==> src/rtl/cl_pkg.sv <==
// ============================================================================
// Module   : cl_pkg
// Purpose  : Shared constants and helpers for the bit-serial logic-cell
//            sequencer (operation codes, FSM encoding, default width,
//            counter-width helper).
// Ports    : none (package)
// Revision : 1.0  initial release
// ============================================================================
`default_nettype none

package cl_pkg;

  // Operation select presented to the single-bit logic cell.
  typedef logic [1:0] cl_op_t;

  localparam cl_op_t OP_AND = 2'b00;
  localparam cl_op_t OP_OR  = 2'b01;
  localparam cl_op_t OP_XOR = 2'b10;
  localparam cl_op_t OP_NOT = 2'b11;

  // Sequencer FSM encoding.
  localparam logic [1:0] S_IDLE = 2'b00;
  localparam logic [1:0] S_RUN  = 2'b01;
  localparam logic [1:0] S_DONE = 2'b10;

  // Default operand/result width.
  localparam int CL_N = 8;

  // Bit counter width: enough to count 0 .. n-1.
  function automatic int cl_cnt_width(input int n);
    return (n < 2) ? 1 : $clog2(n);
  endfunction

endpackage : cl_pkg

`default_nettype wire

==> src/rtl/cl_serial_seq_shift_reg_n.sv <==
// ============================================================================
// Module   : shift_reg_n
// Purpose  : N-bit right-shifting register with parallel load, shift enable
//            and serial input entering at the MSB. Load has priority over
//            shift.
// Ports    : clk      - clock, rising edge
//            reset    - asynchronous active-high reset (clears to 0)
//            load     - parallel load strobe
//            load_val - parallel load value
//            shift_en - shift right by one, sin enters at bit N-1
//            sin      - serial input
//            q        - register contents
// Revision : 1.0  initial release
// ============================================================================
`default_nettype none

module shift_reg_n #(
  parameter int N = 8
) (
  input  logic         clk,
  input  logic         reset,
  input  logic         load,
  input  logic [N-1:0] load_val,
  input  logic         shift_en,
  input  logic         sin,
  output logic [N-1:0] q
);

  logic [N-1:0] r_q;

  always_ff @(posedge clk or posedge reset) begin
    if (reset) begin
      r_q <= '0;
    end else if (load) begin
      r_q <= load_val;
    end else if (shift_en) begin
      r_q <= {sin, r_q[N-1:1]};
    end
  end

  assign q = r_q;

endmodule : shift_reg_n

`default_nettype wire

==> src/rtl/cl_serial_seq.sv <==
// ============================================================================
// Module   : cl_serial_seq
// Purpose  : Bit-serial sequencer for a single-bit combinational logic cell.
//            Latches two N-bit operands and an operation on start, presents
//            one bit pair per cycle (LSB first) to the cell and shifts the
//            cell's result bit into an N-bit result register. Completion is
//            signalled by a one-cycle done pulse.
// Options  : `define CL_SEQ_PARITY_EN adds a parity output equal to the XOR
//            of all result bits (valid with done, held until next start).
// Ports    : clk    - clock, rising edge
//            reset  - asynchronous active-high reset
//            start  - request pulse (accepted in IDLE, or in DONE for
//                     back-to-back operation)
//            op     - 00 AND, 01 OR, 10 XOR, 11 NOT a
//            opa    - operand A
//            opb    - operand B
//            cl_a   - A bit to the logic cell
//            cl_b   - B bit to the logic cell
//            cl_s   - operation select to the logic cell
//            cl_out - combinational result bit from the logic cell
//            busy   - high in RUN and DONE
//            done   - one-cycle completion pulse
//            result - assembled result, held until next accepted start
//            zero   - result == 0, valid with done, held with result
//            parity - (CL_SEQ_PARITY_EN only) XOR of result bits
// Revision : 1.0  initial release
// ============================================================================
`default_nettype none

module cl_serial_seq
  import cl_pkg::*;
#(
  parameter int N = CL_N
) (
  input  logic         clk,
  input  logic         reset,
  input  logic         start,
  input  logic [1:0]   op,
  input  logic [N-1:0] opa,
  input  logic [N-1:0] opb,
  output logic         cl_a,
  output logic         cl_b,
  output logic [1:0]   cl_s,
  input  logic         cl_out,
  output logic         busy,
  output logic         done,
  output logic [N-1:0] result,
  output logic         zero
`ifdef CL_SEQ_PARITY_EN
  ,
  output logic         parity
`endif
);

  localparam int             CW         = cl_cnt_width(N);
  localparam logic [CW-1:0]  c_last_cnt = CW'(N - 1);
  localparam logic [CW-1:0]  c_cnt_one  = CW'(1);

  logic [1:0]    r_state;
  logic [CW-1:0] r_cnt;
  cl_op_t        r_sop;
  logic          r_zero;

  logic [N-1:0]  w_sa_q;
  logic [N-1:0]  w_sb_q;
  logic [N-1:0]  w_res_q;
  logic [N-1:0]  w_res_next;
  logic          w_run;
  logic          w_last;
  logic          w_accept;

  assign w_run  = (r_state == S_RUN);
  assign w_last = w_run && (r_cnt == c_last_cnt);

  // A new request is taken in IDLE and also in DONE: accepting in DONE is
  // what gives one operation per N+1 cycles when start is held high.
  assign w_accept = start && ((r_state == S_IDLE) || (r_state == S_DONE));

  // Value the result register takes at this edge while running; used to
  // resolve the zero flag on the final capture edge.
  assign w_res_next = {cl_out, w_res_q[N-1:1]};

  // --------------------------------------------------------------------------
  // FSM and bit counter
  // --------------------------------------------------------------------------
  always_ff @(posedge clk or posedge reset) begin
    if (reset) begin
      r_state <= S_IDLE;
      r_cnt   <= '0;
      r_sop   <= OP_AND;
      r_zero  <= 1'b0;
    end else begin
      case (r_state)
        S_IDLE, S_DONE: begin
          if (start) begin
            r_state <= S_RUN;
            r_cnt   <= '0;
            r_sop   <= op;
            r_zero  <= 1'b0;
          end else begin
            r_state <= S_IDLE;
          end
        end
        S_RUN: begin
          r_cnt <= r_cnt + c_cnt_one;
          if (w_last) begin
            r_state <= S_DONE;
            r_cnt   <= '0;
            r_zero  <= (w_res_next == '0);
          end
        end
        default: begin
          r_state <= S_IDLE;
          r_cnt   <= '0;
        end
      endcase
    end
  end

  // --------------------------------------------------------------------------
  // Operand and result shift registers
  // --------------------------------------------------------------------------
  shift_reg_n #(.N(N)) u_sa (
    .clk      (clk),
    .reset    (reset),
    .load     (w_accept),
    .load_val (opa),
    .shift_en (w_run),
    .sin      (1'b0),
    .q        (w_sa_q)
  );

  shift_reg_n #(.N(N)) u_sb (
    .clk      (clk),
    .reset    (reset),
    .load     (w_accept),
    .load_val (opb),
    .shift_en (w_run),
    .sin      (1'b0),
    .q        (w_sb_q)
  );

  // Result is cleared on an accepted start and fills from the MSB end, so
  // after N captures bit i holds the cell output for operand bit i.
  shift_reg_n #(.N(N)) u_res (
    .clk      (clk),
    .reset    (reset),
    .load     (w_accept),
    .load_val ({N{1'b0}}),
    .shift_en (w_run),
    .sin      (cl_out),
    .q        (w_res_q)
  );

  // Only bit 0 of each operand register feeds the cell.
  logic w_unused;
  assign w_unused = ^{w_sa_q[N-1:1], w_sb_q[N-1:1]};

  // --------------------------------------------------------------------------
  // Optional parity accumulator
  // --------------------------------------------------------------------------
`ifdef CL_SEQ_PARITY_EN
  logic r_parity;

  always_ff @(posedge clk or posedge reset) begin
    if (reset) begin
      r_parity <= 1'b0;
    end else if (w_accept) begin
      r_parity <= 1'b0;
    end else if (w_run) begin
      r_parity <= r_parity ^ cl_out;
    end
  end

  assign parity = r_parity;
`endif

  // --------------------------------------------------------------------------
  // Outputs: cell drive is gated to 0 outside RUN; all sources are flops so
  // the cell inputs are stable for the whole cycle.
  // --------------------------------------------------------------------------
  assign cl_a   = w_run & w_sa_q[0];
  assign cl_b   = w_run & w_sb_q[0];
  assign cl_s   = w_run ? r_sop : 2'b00;
  assign busy   = (r_state == S_RUN) || (r_state == S_DONE);
  assign done   = (r_state == S_DONE);
  assign result = w_res_q;
  assign zero   = r_zero;

endmodule : cl_serial_seq

`default_nettype wire
==> config.mk <==
export PLATFORM = ihp-sg13g2
export DESIGN_NAME = cl_serial_seq
export DESIGN_NICKNAME = d
export VERILOG_FILES = /design/src/rtl/cl_pkg.sv /design/src/rtl/cl_serial_seq_shift_reg_n.sv /design/src/rtl/cl_serial_seq.sv
export SDC_FILE = /design/constraint.sdc
export NUM_CORES = 1
export LEC_CHECK = 0
export ABC_AREA = 1
export BUFFER_PORTS_ARGS = -buffer_cell sg13g2_buf_2
export CAP_MARGIN = 40
export CORE_MARGIN = 24
export CORE_UTILIZATION = 50
export CTS_BUF_LIST = sg13g2_buf_8
export DETAILED_ROUTE_END_ITERATION = 8
export PLACE_DENSITY = 0.76
export SLEW_MARGIN = 20
export SYNTH_ARGS = -nofsm -noshare
export SYNTH_HDL_FRONTEND = slang
export SYNTH_SLANG_ARGS = --single-unit
==> constraint.sdc <==
create_clock -name clk -period 1.1 [get_ports clk]
set_input_delay 0.11 -clock clk [delete_from_list [all_inputs] [get_ports clk]]
set_output_delay 0.11 -clock clk [all_outputs]
set_load 0.01 [all_outputs]
==> flow_summary.ini, run 1 <==
[setup_path]
cp-start-kind = register
r2r_end = u_sb.q[6]
r2r_start = r_state[0]
crit_chain = nand2_2 -> buf_2 -> nor2b_1 -> buf_2
path_common_cell = buf_2
rr_worst_depth = 5
reg2reg_slack_ns = 0.16
slowest_delay_ns = 0.24
slowest_stage = dfrbpq_1
end_kind = output pin
path_class = reg -> out
critical_path_required_ns = 0.99
cp.arrival_ns = 0.88
cp_max_fo = 7

[timing]
min_period_ns = 0.991
period_share = 0.901
finClkSkew_ns = 0.00123
finalHoldViolations = 0
layout_setup_ws_ns = 0.109
drv_fanout = 0
slew_headroom = 0.922
setup_viol = 0
slew_viol_final = 0
rsz0062_at_grt = false
fmax_mhz = 1010
setup_tns_ns = 0
hold_ws_ns = 0.122
tightestPinTransition_ns = 0.195

[drt]
wl_metal3_um = 2250
totalWireLength_um = 5140
drc_errors = 0
ant_nets = 0
vias_per_cell = 5.60
drt_iter0_drc = 59
vias = 1154
wirelength_metal2_um = 2850
firstDrtPassIters = 4
routedWlPerCell_um = 25.0
dr_wl_metal4_um = 44

[global_routing]
grt_first_pass_wirelength_um = 7980
gr-usage-metal3 = 0.0787
grt_max_degree = 9
top_usage_layer = Metal2
use_metal2 = 0.134
grt_overflow_total = 0
gr-usage-metal4 = 0
antenna_found_initial = 0
grt_pass1_vias = 1239
grt_util_all_layers = 0.0516

[floorplanning]
num_rows = 18
die_x_um = 121
die_area_sq_um = 14600
n_tap_cell = 0
initial_core_util = 0.537
ios = 37
core-area_sq_um = 4960
die_y_um = 121

[clock_tree]
clk_latency_ns = 0.17
cts.sink_count = 32
clockBufferDepth = 2
cts_htree_levels = 3
numCtsBuffers = 9
cts.clk_slew.worst_paths_ns = 0.03
cts_resized = 0
tritoncts = built
cts_hold_buf = 0
cts_root_buffer = buf_8
cts_setup_buffers = 0

[cells_and_area]
drive_gt1_frac = 0.364
fill_cells = 268
synthToLayoutAreaGrowth_pct = 21.7
num_antenna_cells = 0
nets = 230
finalNonFillerCells = 206

[min_path]
min_from = opb[7]
hold_end = u_sb.q[7]
whs_path_depth = 3
hp-class = in -> reg

[placed_design]
dp_cells = 197
pre_cts_ws_ns = 0.167
dp_hpwl_um = 4070
portBuffers = 36
gp_congestion = 0.497

[logic_synthesis]
synth_top_area_cell = dfrbpq_1
syn_inst = 154
synth_cell_types = 19
syn_area_sq_um = 2670
seq_area_frac_synth = 0.588
ys.warnings.count = 1
syn_area_per_cell_sq_um = 17.3
synth_fp_nets = 176
yosysTopAreaCellShare = 0.588
synth_area_leaders = dfrbpq_1, nand2_2, nand2_1
ys_seq_elements = 32

[flow_run]
max_cap_violations = 0

[power]
ir_drop_mv = 18.0
leakagePower_uw = 0.127
p_per_area_nw_per_um2 = 1420

[outcome]
status = complete, no violations
## critical path: cells and delay by family (launching register included)
kind                   cells  cell delay, ns
buffers and inverters      2            0.25
DFF                        1            0.24
and+or+nand+nor            2            0.23
## cell usage in the layout, fill, tap and decap left out, drive strengths merged
cell type	instances
nor3	1
o21ai	13
inv	13
nand2b	1
nand2	48
dfrbpq	32
a22oi	13
mux2	1
nor2	18
nand3	2
buf	57
a21oi	2
nor2b	5
## per-stage QoR
step | power [uW] | utilization | instance area, sq um
floorplan | 3310 | - | 2670
global placement | 3640 | 0.611 | 3030
detailed placement | 3710 | 0.611 | 3030
CTS | 4630 | 0.654 | 3250
global route | 4850 | 0.654 | 3250
finish | 4590 | 0.654 | 3250
## power by group
part / switching, uW / internal [uW]
Clock: 313 / 598
Combinational: 690 / 507
Sequential: 221 / 2260
## cell type report
| cell class | instances | area (sq um) | share of cell area |
|---|---|---|---|
| sequential | 32 | 1570 | 0.483 |
| multi-input combinational | 104 | 931 | 0.287 |
| timing repair buffer | 48 | 445 | 0.137 |
| clock buffer | 9 | 212 | 0.0654 |
| inverter | 13 | 90.7 | 0.0279 |
## synthesized netlist by cell type
library cell,number
buf_2,2
buf_1,2
buf_16,1
dfrbpq_1,32
nand2_1,28
inv_8,1
nor2b_1,5
nand2_2,20
nand2b_1,1
inv_1,10
nor2_1,18
inv_4,1
a22oi_1,13
nand3_1,2
nor3_1,1
inv_2,1
mux2_2,1
o21ai_1,13
a21oi_1,2
## worst max path at each step
stage / startpoint / endpoint / slack, ns / depth (start not counted)
final: r_state[0] / cl_b / 0.11 / 4
after global routing: r_state[0] / cl_a / 0.03 / 4
after CTS: r_state[0] / cl_b / 0.09 / 4
after detailed placement: r_state[0] / u_sb.q[6] / 0.17 / 6
after global placement: r_state[0] / u_sb.q[6] / 0.21 / 6
after floorplan: reset / r_cnt[0] / 0.23 / 1
## per-layer routing
layer,vias to the layer above,share of wire
Metal3,10,0.44
Metal4,0,0.0086
Metal5,-,0
Metal2,511,0.55
Metal1,633,-
## cells by family after synthesis
group,after synthesis,share of synthesized area
buf+inv,18,0.0633
simple gates,75,0.237
compound gates,28,0.104
mux,1,0.00748
flops,32,0.588
## sequential cells by signal (all words and copies together), names as in the netlist
name / cells
u_sa.q: 8
r_cnt: 3
r_sop: 2
zero: 1
u_res.q: 8
r_state: 2
u_sb.q: 8
(Power assumes the default switching activity.)
==> run 2: changes to the inputs <==
Settings changed: CELL_PAD_IN_SITES_DETAIL_PLACEMENT from default to 2, CELL_PAD_IN_SITES_GLOBAL_PLACEMENT from default to 2, CORE_UTILIZATION 50 to 39, PLACE_DENSITY 0.76 to default, PLACE_DENSITY_LB_ADDON from default to 0.1.
Clock period 1.1 ns to 1.25 ns, I/O delays scaled along.
==> run 2 against run 1 <==
Effect of this change:
- clock skew up 0.00088 ns
- sequential share of layout area up 0.35 points
- via count about the same
- first-iteration DRC count up 39%
- non-clock buffer count down 2
- utilization down 16 points
- critical endpoint is now cl_a
- largest power group unchanged
==> flow_summary.ini, run 2 (synthesis gave the netlist of run 1 again) <==
[outcome]
status = complete, no violations

[timing]
tightestPinTransition_ns = 0.244
setup_tns_ns = 0
finClkSkew_ns = 0.00211
slew_headroom = 0.903
min_period_ns = 1.06
finalHoldViolations = 0
hold_ws_ns = 0.132
setup_viol = 0
rsz0062_at_grt = false
slew_viol_final = 0
fmax_mhz = 947
drv_fanout = 0
period_share = 0.845

[floorplanning]
n_tap_cell = 0
ios = 37
die_y_um = 131
num_rows = 21
die_area_sq_um = 17100
core-area_sq_um = 6550
die_x_um = 131
initial_core_util = 0.407

[clock_tree]
clockBufferDepth = 2
cts_setup_buffers = 0
cts.clk_slew.worst_paths_ns = 0.03
numCtsBuffers = 9
clk_latency_ns = 0.17
cts_resized = 0
tritoncts = built
cts.sink_count = 32
cts_root_buffer = buf_8
cts_htree_levels = 3
cts_hold_buf = 0

[global_routing]
grt_pass1_vias = 1388
grt_max_degree = 9
grt_first_pass_wirelength_um = 9360
grt_util_all_layers = 0.0506
grt_overflow_total = 0
antenna_found_initial = 0

[setup_path]
path_class = reg -> out
startpoint = r_state[0]
reg2reg_slack_ns = 0.20
cp.arrival_ns = 0.93
critical_path_required_ns = 1.12
crit_chain = nand2_2 -> buf_1 -> nor2b_1 -> buf_2
r2r_start = r_state[0]
slowest_delay_ns = 0.25
cp_num_buf_inv = 2
cp-start-kind = register
cp_max_fo = 7
slowest_stage = dfrbpq_1
end_kind = output pin
cp_top_family = buffers and inverters

[cells_and_area]
num_antenna_cells = 0
synthToLayoutAreaGrowth_pct = 20.8
layout_common_cells = buf_2, dfrbpq_1, nand2_1
final_area_sq_um = 3220
drive_gt1_frac = 0.358
nets = 228
mostFrequentLayoutCell = buf_2

[drt]
drt_iter0_drc = 82
vias = 1155
routedWlPerCell_um = 28.7
vias_per_cell = 5.66
totalWireLength_um = 5850
ant_nets = 0
drc_errors = 0
firstDrtPassIters = 5

[min_path]
hp-class = in -> reg
min_from = opb[7]

[power]
leakagePower_uw = 0.220
ir_drop_mv = 6.19
p_per_area_nw_per_um2 = 1260
power_uw = 4050

[placed_design]
portBuffers = 36
place_area_sq_um = 3010
dp_hpwl_um = 4590
gp_congestion = 0.485

[flow_run]
max_cap_violations = 0
==> run 2: cell count changes in the layout (fill, tap and decap cells not counted), sizes merged <==
cell / before / now
buf: 57 / 55
==> run 2: report_power, final <==
part	internal (uW)	switching, uW	total, uW
registers	1990	201	2190
logic	433	624	1060
clock network	526	277	804
total	2950	1100	4050
==> run 2: per-stage QoR <==
step / utilization / instances / setup slack (ns)
floorplan: - / 154 / 0.363
global placement: 0.459 / 195 / 0.273
detailed placement: 0.459 / 195 / 0.219
CTS: 0.492 / 204 / 0.175
global route: 0.492 / 204 / 0.0859
finish: 0.492 / 204 / 0.194
==> run 2: worst paths after layout <==
kind	endpoint	cells past startpoint
max	cl_a	4
min	u_sb.q[7]	3
max reg2reg	r_cnt[2]	5
min reg2reg	u_sa.q[4]	2
max in group asynchronous	u_sb.q[0]	3
min in group asynchronous	u_sb.q[2]	2
==> run 2: worst reg2reg max path: stages (launching register included) <==
cell,delay (ns)
dfrbpq_1,0.25
inv_4,0.05
nor2_1,0.20
buf_1,0.22
nand2_1,0.12
o21ai_1,0.09
==> run 2: layout make-up <==
class	count	area, sq um
clock buffer	9	212
timing repair buffer	46	421
multi-input combinational	104	931
fill	440	3330
inverter	13	90.7
sequential	32	1570
==> run 2: per-layer routing <==
metal,track usage,up-vias,part of all wire,wire length [um]
Metal3,0.0772,9,0.43,2530
Metal4,0,0,0.012,73
Metal5,0,-,0,0
Metal1,-,627,-,-
Metal2,0.132,519,0.56,3250
==> run 3: changes to the inputs <==
Settings changed: ABC_AREA 1 to 0, CORE_UTILIZATION 39 to 33.
Clock period 1.25 ns to 0.9 ns, I/O delays scaled along.
==> run 3 against run 2 <==
Effect of this change:
- clock power is 41% higher
- synthesized cell count is 8.4% lower
- flip-flop and latch count stayed put
- clock-buffer cell count stayed put
- largest cell class unchanged
- sequential power is 36% higher
- final cell count is 0.49% higher
- die area is 9.1% higher
==> flow_summary.ini, run 3 <==
[floorplanning]
ios = 37
die_area_sq_um = 18600
num_rows = 22
initial_core_util = 0.352
n_tap_cell = 0
die_x_um = 137
die_y_um = 137
core-area_sq_um = 7340

[flow_run]
max_cap_violations = 0

[cells_and_area]
num_antenna_cells = 0
drive_gt1_frac = 0.312
fill_cells = 478
finish.utilization = 0.453
nets = 229
multi_input_area_sq_um = 802
finalNonFillerCells = 205
layout_common_cells = buf_2, dfrbpq_1, o21ai_1
seq_area_sq_um = 1570
synthToLayoutAreaGrowth_pct = 28.6
mostFrequentLayoutCell = buf_2

[power]
leakagePower_uw = 0.269
ir_drop_mv = 10.4
p_per_area_nw_per_um2 = 1730

[drt]
vias_per_cell = 5.80
wirelength_metal2_um = 3390
ant_nets = 0
drc_errors = 0
wl_metal3_um = 2570
routedWlPerCell_um = 29.4
firstDrtPassIters = 4
drt_iter0_drc = 29
totalWireLength_um = 6040
dr_wl_metal4_um = 77
vias = 1189

[setup_path]
startpoint = r_state[0]
r2r_start = r_state[0]
path_class = reg -> reg
end_kind = register
cp_max_fo = 8
cp-start-kind = register
cp.arrival_ns = 0.91
critical_path_required_ns = 0.95

[timing]
tightestPinTransition_ns = 0.175
min_period_ns = 0.861
slew_headroom = 0.930
setup_viol = 0
hold_ws_ns = 0.0861
setup_tns_ns = 0
drv_fanout = 0
finClkSkew_ns = 0.00163
finalHoldViolations = 0
slew_viol_final = 0
period_share = 0.957
fmax_mhz = 1160
rsz0062_at_grt = true

[clock_tree]
clockBufferDepth = 2
cts_htree_levels = 3
cts.sink_count = 32
cts_root_buffer = buf_8
cts.clk_slew.worst_paths_ns = 0.03
tritoncts = built
numCtsBuffers = 9
cts_hold_buf = 0
clk_latency_ns = 0.17

[outcome]
status = complete, no violations

[placed_design]
portBuffers = 36
dp_cells = 190
dp_hpwl_um = 4600
gp_congestion = 0.481

[logic_synthesis]
synth_fp_nets = 163
synth.most_common_cell = dfrbpq_1
ys.warnings.count = 1
syn_area_per_cell_sq_um = 18.3
synth_cell_types = 23
syn_area_sq_um = 2590
seq_area_frac_synth = 0.606
yosys-top-cells-count = dfrbpq_1, o21ai_1, inv_1
ys.flop_type = dfrbpq_1
synth_top_area_cell = dfrbpq_1
synth_area_leaders = dfrbpq_1, o21ai_1, a22oi_1
yosysTopAreaCellShare = 0.606
syn_inst = 141
ys_seq_elements = 32

[global_routing]
gr-usage-metal3 = 0.0731
gr-usage-metal4 = 0
grt_overflow_total = 0
use_metal2 = 0.123
grt_pass1_vias = 1362
antenna_found_initial = 0
grt_util_all_layers = 0.0476
grt_first_pass_wirelength_um = 9200
grt_max_degree = 9
top_usage_layer = Metal2

[min_path]
hp-class = in -> reg
min_from = opa[7]
-- run 3: cell count changes after synthesis, moves of 2 or more --
cell | previous run | this run
and2_1 | 0 | 3
buf_8 | 0 | 3
inv_1 | 10 | 21
mux2_1 | 0 | 4
nand2_1 | 28 | 11
nand2_2 | 20 | 1
nand2b_2 | 0 | 2
nand4_1 | 0 | 2
nor2_1 | 18 | 5
nor2b_1 | 5 | 2
nor4_1 | 0 | 2
o21ai_1 | 13 | 25
-- run 3: repair_timing --
action / 4_1_cts / 5_1_grt
setup endpoints to repair: 4 / 22
setup buffers: 3 / 4
pin swaps: 0 / 1
resized for setup: 3 / 8
-- run 3: final timing paths --
| kind | to | slack, ns | depth (start not counted) |
|---|---|---|---|
| min | u_sa.q[7] | 0.09 | 3 |
| max in group asynchronous | zero | 0.43 | 3 |
| max | r_sop[0] | 0.04 | 5 |
| min in group asynchronous | u_sa.q[0] | 0.39 | 3 |
| min reg2reg | u_res.q[0] | 0.30 | 2 |
| max reg2reg | r_sop[0] | 0.04 | 5 |
-- run 3: logic make-up (layout without fill, tap and decap cells) --
kind of cell	count (synthesis)	in the layout	synth area share
and+or+nand+nor	36	36	0.126
AOI/OAI and AO/OA	40	40	0.149
xor gates and xnor gates	1	1	0.00562
DFF	32	32	0.606
buffers and inverters	28	92	0.0849
muxes	4	4	0.0281
-- run 3: per-stage QoR --
stage	instance area, sq um	total power, uW	setup WS [ns]
after floorplan	2590	3870	0.0481
after global placement	3010	4410	0.0664
after detailed placement	3010	4490	0.00574
after CTS	3240	5680	0.00668
after global routing	3320	6090	-0.0260
final	3320	5740	0.0385
-- run 3: area by class of cell --
cell class,count,area share
Multi-Input combinational cell,81,0.241
Sequential cell,32,0.472
Inverter,21,0.0344
Timing Repair Buffer,62,0.188
Clock buffer,9,0.0639
-- run 3: metal layers --
layer / share of wire / vias up
Metal5: 0 / -
Metal4: 0.013 / 0
Metal3: 0.43 / 17
Metal2: 0.56 / 538
Metal1: - / 634
-- run 3: power by group --
group	total [uW]	switching, uW	internal [uW]
combinational	1640	824	817
clock	1130	394	731
sequential	2970	240	2730
total	5740	1460	4280
-- run 3: critical path: stages (launching register included) --
cell	delay [ns]
dfrbpq_2	0.19
buf_8	0.08
buf_8	0.07
nor2b_2	0.12
buf_8	0.12
mux2_1	0.16
